==> src/rtl/pipeline_sequencer_if.sv <==
// Handshake bundle between the pipeline sequencer (master) and the
// instruction pointer / fetch / decode units around it (slave).
interface pipeline_sequencer_if #(
  parameter int ADDR_W  = 16,
  parameter int INSTR_W = 16
);
  logic                      run;
  logic                      mem_ack;
  logic        [INSTR_W-1:0] mem_data;
  logic                      dec_done;
  logic        [ADDR_W-1:0]  dec_len;
  logic                      branch_taken;
  logic signed [ADDR_W-1:0]  branch_off;
  logic                      halt_req;

  logic                      do_reset;
  logic                      do_fetch;
  logic                      do_decode;
  logic                      do_next;
  logic        [ADDR_W-1:0]  pc_adj;
  logic        [INSTR_W-1:0] instr_q;
  logic        [2:0]         state;
  logic                      halted;
  logic        [31:0]        retired;
  logic                      fault;

  modport master (
    input  run, mem_ack, mem_data, dec_done, dec_len, branch_taken, branch_off, halt_req,
    output do_reset, do_fetch, do_decode, do_next, pc_adj, instr_q, state, halted,
           retired, fault
  );

  modport slave (
    output run, mem_ack, mem_data, dec_done, dec_len, branch_taken, branch_off, halt_req,
    input  do_reset, do_fetch, do_decode, do_next, pc_adj, instr_q, state, halted,
           retired, fault
  );
endinterface

==> src/rtl/pipeline_sequencer.sv <==
// Central CPU control FSM: RST -> IDLE -> FETCH -> DECODE -> NEXT, with HALT.
// Optional fetch timeout fault enabled by defining SEQ_FETCH_TIMEOUT_EN.
module pipeline_sequencer #(
  parameter int ADDR_W        = 16,
  parameter int INSTR_W       = 16,
  parameter int RESET_CYCLES  = 4,
  parameter int FETCH_TIMEOUT = 64
) (
  input  logic                  clk,
  input  logic                  reset,
  pipeline_sequencer_if.master  bus
);

  typedef enum logic [2:0] {
    ST_RST    = 3'd0,
    ST_IDLE   = 3'd1,
    ST_FETCH  = 3'd2,
    ST_DECODE = 3'd3,
    ST_NEXT   = 3'd4,
    ST_HALT   = 3'd5
  } state_t;

  localparam logic [7:0] RST_LAST = 8'(RESET_CYCLES - 1);

  if (RESET_CYCLES < 1 || RESET_CYCLES > 255 || FETCH_TIMEOUT < 1) begin : g_bad_param
    $error("pipeline_sequencer: RESET_CYCLES or FETCH_TIMEOUT out of range");
  end

  state_t     state_q;
  logic [7:0] rst_cnt_q;

  function automatic logic [31:0] sat_inc(input logic [31:0] v);
    return (v == 32'hFFFF_FFFF) ? v : v + 32'd1;
  endfunction

  // A zero decoded length would pin the PC, so it is promoted to 1.
  function automatic logic [ADDR_W-1:0] adj_sel(input logic                     br,
                                                input logic signed [ADDR_W-1:0] off,
                                                input logic        [ADDR_W-1:0] len);
    if (br)        return $unsigned(off);
    if (len == '0) return ADDR_W'(1);
    return len;
  endfunction

`ifdef SEQ_FETCH_TIMEOUT_EN
  localparam int             TW        = $clog2(FETCH_TIMEOUT + 1);
  localparam logic [TW-1:0]  WAIT_LAST = TW'(FETCH_TIMEOUT - 1);

  logic [TW-1:0] wait_q;
  logic          fault_q;

  // Zero on the first FETCH cycle, counts each FETCH cycle left unacknowledged.
  always_ff @(posedge clk) begin
    if (reset || state_q != ST_FETCH) wait_q <= '0;
    else if (!bus.mem_ack)            wait_q <= wait_q + 1'b1;
  end

  assign bus.fault = fault_q;
`else
  assign bus.fault = 1'b0;
`endif

  assign bus.state = state_q;

  always_ff @(posedge clk) begin
    if (reset) begin
      state_q       <= ST_RST;
      rst_cnt_q     <= '0;
      bus.do_reset  <= 1'b1;
      bus.do_fetch  <= 1'b0;
      bus.do_decode <= 1'b0;
      bus.do_next   <= 1'b0;
      bus.pc_adj    <= '0;
      bus.instr_q   <= '0;
      bus.retired   <= '0;
      bus.halted    <= 1'b0;
`ifdef SEQ_FETCH_TIMEOUT_EN
      fault_q       <= 1'b0;
`endif
    end else begin
      unique case (state_q)
        ST_RST: begin
          if (rst_cnt_q == RST_LAST) begin
            state_q      <= ST_IDLE;
            bus.do_reset <= 1'b0;
          end else begin
            rst_cnt_q    <= rst_cnt_q + 8'd1;
          end
        end
        ST_IDLE: begin
          if (bus.run) begin
            state_q      <= ST_FETCH;
            bus.do_fetch <= 1'b1;
          end
        end
        ST_FETCH: begin
          if (bus.mem_ack) begin
            bus.instr_q   <= bus.mem_data;
            bus.do_fetch  <= 1'b0;
            bus.do_decode <= 1'b1;
            state_q       <= ST_DECODE;
          end
`ifdef SEQ_FETCH_TIMEOUT_EN
          else if (wait_q == WAIT_LAST) begin
            fault_q      <= 1'b1;
            bus.do_fetch <= 1'b0;
            bus.halted   <= 1'b1;
            state_q      <= ST_HALT;
          end
`endif
        end
        ST_DECODE: begin
          if (bus.dec_done) begin
            bus.pc_adj    <= adj_sel(bus.branch_taken, bus.branch_off, bus.dec_len);
            bus.do_decode <= 1'b0;
            if (bus.halt_req) begin
              bus.halted  <= 1'b1;
              state_q     <= ST_HALT;
            end else begin
              bus.do_next <= 1'b1;
              state_q     <= ST_NEXT;
            end
          end
        end
        ST_NEXT: begin
          bus.do_next <= 1'b0;
          bus.retired <= sat_inc(bus.retired);
          if (bus.run) begin
            bus.do_fetch <= 1'b1;
            state_q      <= ST_FETCH;
          end else begin
            state_q      <= ST_IDLE;
          end
        end
        ST_HALT: begin
        end
        default: begin
          state_q      <= ST_RST;
          rst_cnt_q    <= '0;
          bus.do_reset <= 1'b1;
        end
      endcase
    end
  end

endmodule

==> src/flat_wrapper.sv <==
// flat-port wrapper written by rule: the top's interface ports become plain ports
module pipeline_sequencer_flat 
#(
  parameter int ADDR_W        = 16,
  parameter int INSTR_W       = 16,
  parameter int RESET_CYCLES  = 4,
  parameter int FETCH_TIMEOUT = 64
)
  (clk, reset, bus_run, bus_mem_ack, bus_mem_data, bus_dec_done, bus_dec_len, bus_branch_taken, bus_branch_off, bus_halt_req, bus_do_reset, bus_do_fetch, bus_do_decode, bus_do_next, bus_pc_adj, bus_instr_q, bus_state, bus_halted, bus_retired, bus_fault);
  pipeline_sequencer_if #(.ADDR_W(ADDR_W), .INSTR_W(INSTR_W)) bus_i ();
  input  logic clk;
  input  logic reset;
  input wire logic [$bits(bus_i.run)-1:0] bus_run;
  input wire logic [$bits(bus_i.mem_ack)-1:0] bus_mem_ack;
  input wire logic [$bits(bus_i.mem_data)-1:0] bus_mem_data;
  input wire logic [$bits(bus_i.dec_done)-1:0] bus_dec_done;
  input wire logic [$bits(bus_i.dec_len)-1:0] bus_dec_len;
  input wire logic [$bits(bus_i.branch_taken)-1:0] bus_branch_taken;
  input wire logic [$bits(bus_i.branch_off)-1:0] bus_branch_off;
  input wire logic [$bits(bus_i.halt_req)-1:0] bus_halt_req;
  output wire logic [$bits(bus_i.do_reset)-1:0] bus_do_reset;
  output wire logic [$bits(bus_i.do_fetch)-1:0] bus_do_fetch;
  output wire logic [$bits(bus_i.do_decode)-1:0] bus_do_decode;
  output wire logic [$bits(bus_i.do_next)-1:0] bus_do_next;
  output wire logic [$bits(bus_i.pc_adj)-1:0] bus_pc_adj;
  output wire logic [$bits(bus_i.instr_q)-1:0] bus_instr_q;
  output wire logic [$bits(bus_i.state)-1:0] bus_state;
  output wire logic [$bits(bus_i.halted)-1:0] bus_halted;
  output wire logic [$bits(bus_i.retired)-1:0] bus_retired;
  output wire logic [$bits(bus_i.fault)-1:0] bus_fault;
  assign bus_i.run = bus_run;
  assign bus_i.mem_ack = bus_mem_ack;
  assign bus_i.mem_data = bus_mem_data;
  assign bus_i.dec_done = bus_dec_done;
  assign bus_i.dec_len = bus_dec_len;
  assign bus_i.branch_taken = bus_branch_taken;
  assign bus_i.branch_off = bus_branch_off;
  assign bus_i.halt_req = bus_halt_req;
  assign bus_do_reset = bus_i.do_reset;
  assign bus_do_fetch = bus_i.do_fetch;
  assign bus_do_decode = bus_i.do_decode;
  assign bus_do_next = bus_i.do_next;
  assign bus_pc_adj = bus_i.pc_adj;
  assign bus_instr_q = bus_i.instr_q;
  assign bus_state = bus_i.state;
  assign bus_halted = bus_i.halted;
  assign bus_retired = bus_i.retired;
  assign bus_fault = bus_i.fault;
  pipeline_sequencer #(.ADDR_W(ADDR_W), .INSTR_W(INSTR_W), .RESET_CYCLES(RESET_CYCLES), .FETCH_TIMEOUT(FETCH_TIMEOUT)) u_core (.clk(clk), .reset(reset), .bus(bus_i));
endmodule
==> config.mk <==
export PLATFORM = ihp-sg13g2
export DESIGN_NAME = pipeline_sequencer_flat
export DESIGN_NICKNAME = d
export VERILOG_FILES = /design/src/rtl/pipeline_sequencer_if.sv /design/src/rtl/pipeline_sequencer.sv /design/src/flat_wrapper.sv
export SDC_FILE = /design/constraint.sdc
export NUM_CORES = 1
export LEC_CHECK = 0
export ABC_CLOCK_PERIOD_IN_PS = 4300
export BUFFER_PORTS_ARGS = -buffer_cell sg13g2_buf_2
export CAP_MARGIN = 20
export CORE_AREA = 25 25 182 200
export DETAILED_ROUTE_END_ITERATION = 8
export DIE_AREA = 0 0 207 225
export GPL_TIMING_DRIVEN = 0
export SYNTH_ARGS = -nofsm -noshare
export SYNTH_HDL_FRONTEND = slang
export SYNTH_SLANG_ARGS = --single-unit
==> constraint.sdc <==
create_clock -name clk -period 4.3 [get_ports clk]
set_clock_uncertainty 0.15 [all_clocks]
set_input_delay 0.43 -clock clk [delete_from_list [all_inputs] [get_ports clk]]
set_output_delay 0.43 -clock clk [all_outputs]
set_load 0.005 [all_outputs]
==> results.sh <==
export IMPL_max_slew_margin_rel=0.888
export IMPL_setup_tns_ns=0
export IMPL_cpMaxStageDelayCell="nand4_1"
export IMPL_synth_mux_area_frac=0.0389
export IMPL_crit_arrival_ns=1.80
export IMPL_drt_drc_violations_left=0
export IMPL_status="complete, but fails checks"
export IMPL_period_share=0.414
export IMPL_holdBufCountCts=0
export IMPL_ys_warn_count=1
export IMPL_cp_cell_sequence="nand4_1, or3_1, buf_4, nor3_2, buf_8, buf_1, or3_2, a21oi_2"
export IMPL_drtPass1Iterations=4
export IMPL_drt_total_wl_um=19200
export IMPL_synthFlopType="dfrbpq_1"
export IMPL_synthesis_area_um2=7930
export IMPL_cts_setup_buffers=0
export IMPL_port_buffers=124
export IMPL_cap_viol_max_count=0
export IMPL_p_leak_nw=1050
export IMPL_dieArea_um2=46600
export IMPL_drive_gt1_frac=0.225
export IMPL_fmaxAchievable_mhz=562
export IMPL_clk_path_buf_depth=2
export IMPL_grt_usage=0.0561
export IMPL_power_density_nw_per_um2=196
export IMPL_irDropWorstVdd_uv=4490
export IMPL_post_route_min_period_ns=1.78
export IMPL_slowest_delay_ns=0.27
export IMPL_rows=45
export IMPL_grt_overflow_total=0
export IMPL_crit_type="flip-flop to flip-flop"
export IMPL_io_pins=128
export IMPL_critPathCaptureType="flip-flop"
export IMPL_die_y_um=225
export IMPL_synthDistinctLibCells=36
export IMPL_rsz0062_at_grt="no"
export IMPL_num_vias=3999
export IMPL_syn_avg_cell_area_um2=15.6
export IMPL_worst_pin_slew_ns=0.280
export IMPL_yosysTopAreaCell="dfrbpq_1"
export IMPL_cp_required_ns=4.32
export IMPL_layout_nets=811
export IMPL_wl_per_cell_um=25.5
export IMPL_vias_per_cell=5.30
export IMPL_first_global_vias=4239
export IMPL_fin_util=0.397
export IMPL_cts_resized=0
export IMPL_hold_path_class="flip-flop to flip-flop"
export IMPL_cts_max_level=4
export IMPL_synth_compound_area_frac=0.121
export IMPL_worstPathMaxFanout=8
export IMPL_grt_max_degree=17
export IMPL_syn_to_final_growth_pct=33.2
export IMPL_start_util=0.298
export IMPL_synth_seq_cells=80
export IMPL_netlist_top_cells_count="80 x dfrbpq_1, 67 x nand2_1, 57 x a21oi_1"
export IMPL_synth_top_area_frac=0.494
export IMPL_synth_seq_area_share=0.494
export IMPL_clock_latency_ns=0.30
export IMPL_synth_comb_area_leader="simple AND/OR/NAND/NOR gates"
export IMPL_critPathLaunchType="flip-flop"
export IMPL_drtIter0Drc=189
export IMPL_cts_tree="done"
export IMPL_tap_cells=0
export IMPL_cts_sinks=80
export IMPL_violations="max-fanout violations"
export IMPL_hold_violations=0
export IMPL_setup_viol=0
export IMPL_synth_area_leaders="dfrbpq_1 49%, a21oi_1 6.5%, nand2_1 6.1%, nor2_1 4.9%, nor2b_1 4.0%"
export IMPL_antenna_found_initial=0
export IMPL_synthCells=509
export IMPL_synth_most_common_cell="dfrbpq_1"
export IMPL_root_buffer="buf_8"
export IMPL_grt_first_pass_wirelength_um=29100
export IMPL_place_detailed_hpwl_um=15800
export IMPL_ant_nets=0
export IMPL_die_w_um=207
export IMPL_clk_pin_slew_worst_paths_ns=0.03
export IMPL_synth_xor_area_frac=0.00366
export IMPL_diodes=0
export IMPL_numCtsBuffers=17
export IMPL_synth_simple_area_share=0.285
export IMPL_place_gp_congestion=0.572
export IMPL_final_max_slew_viol_count=0
export IMPL_finalPower_mw=2.07
export IMPL_core_area_um2=26600
export IMPL_drv_fanout=1
[final timing paths]
path	to	slack, ns	cells past startpoint	start
max	u_core.bus.retired[6]	2.52	8	u_core.bus.retired[23]
min	u_core.bus.halted	0.13	2	u_core.bus.halted
max reg2reg	u_core.bus.retired[6]	2.52	8	u_core.bus.retired[23]
min reg2reg	u_core.bus.halted	0.13	2	u_core.bus.halted
[routing by layer]
layer	GRT usage	share of wire	vias to the layer above	wire, um
Metal3	0.100	0.49	22	9510
Metal1	-	-	2213	-
Metal5	0	0	-	0
Metal2	0.126	0.50	1764	9610
Metal4	0	0.0056	0	107
[through the flow]
| step | std cells | cell area [um^2] | hold slack (ns) | setup slack, ns |
|---|---|---|---|---|
| after floorplan | 588 | 8500 | 0.119 | 2.91 |
| after global placement | 712 | 9630 | 0.126 | 2.69 |
| after detailed placement | 737 | 9810 | 0.130 | 2.48 |
| after CTS | 754 | 10600 | 0.114 | 2.50 |
| after global routing | 754 | 10600 | 0.121 | 2.36 |
| final | 754 | 10600 | 0.133 | 2.52 |
[layout by cell type (no fill, tap or decap), types with 4 or more instances in the layout]
master    count
inv_1        12
nand4_1      10
o21ai_1      35
a21oi_2       5
or3_1         6
and4_1        6
dfrbpq_1     80
tiehi        80
nand2_1      67
nand3b_1      4
buf_16       16
and2_1        4
buf_1        57
nand2b_1      4
nand3_1      16
nor3_1       20
buf_4         5
nor2b_1      35
a21oi_1      57
mux2_1       17
buf_2       127
nor4_1        7
nor2_1       54
or3_2         7
[final cells by class]
class / count / area (um^2)
plain buffers: 42 / 379
inverters: 12 / 65.3
repair buffers: 149 / 1310
multi-input cells: 373 / 3550
clock buffers: 17 / 749
flip-flops and latches: 80 / 3920
fillers: 1724 / 16100
tie cells: 81 / 588
[cells by family (layout without fill, tap and decap cells)]
kind of cell / count (synthesis) / in the layout
AND/OR/NAND/NOR: 253 / 253
AO/OA/AOI/OAI: 101 / 101
flip-flops: 80 / 80
buffers and inverters: 54 / 220
multiplexers: 17 / 17
other: 2 / 81
XOR/XNOR: 2 / 2
[worst max-delay path, delay by kind of cell (launching register included)]
kind,cells,cell delay [ns]
buffers and inverters,3,0.38
and+or+nand+nor,4,0.84
DFF,1,0.24
AOI/OAI and AO/OA,1,0.05
[power by group]
| part | internal, mW | switching [mW] |
|---|---|---|
| Combinational | 0.0886 | 0.121 |
| Clock | 0.556 | 0.240 |
| Sequential | 1.05 | 0.0135 |
[registers in the layout, summed over array words and instances, names as in the netlist]
signal / flops
u_core.bus.do_decode: 1
u_core.bus.do_fetch: 1
u_core.bus.do_next: 1
u_core.bus.do_reset: 1
u_core.bus.halted: 1
u_core.bus.instr_q: 16
u_core.bus.pc_adj: 16
u_core.bus.retired: 32
u_core.bus.state: 3
u_core.rst_cnt_q: 8
Power figures use the tool's default switching activity.
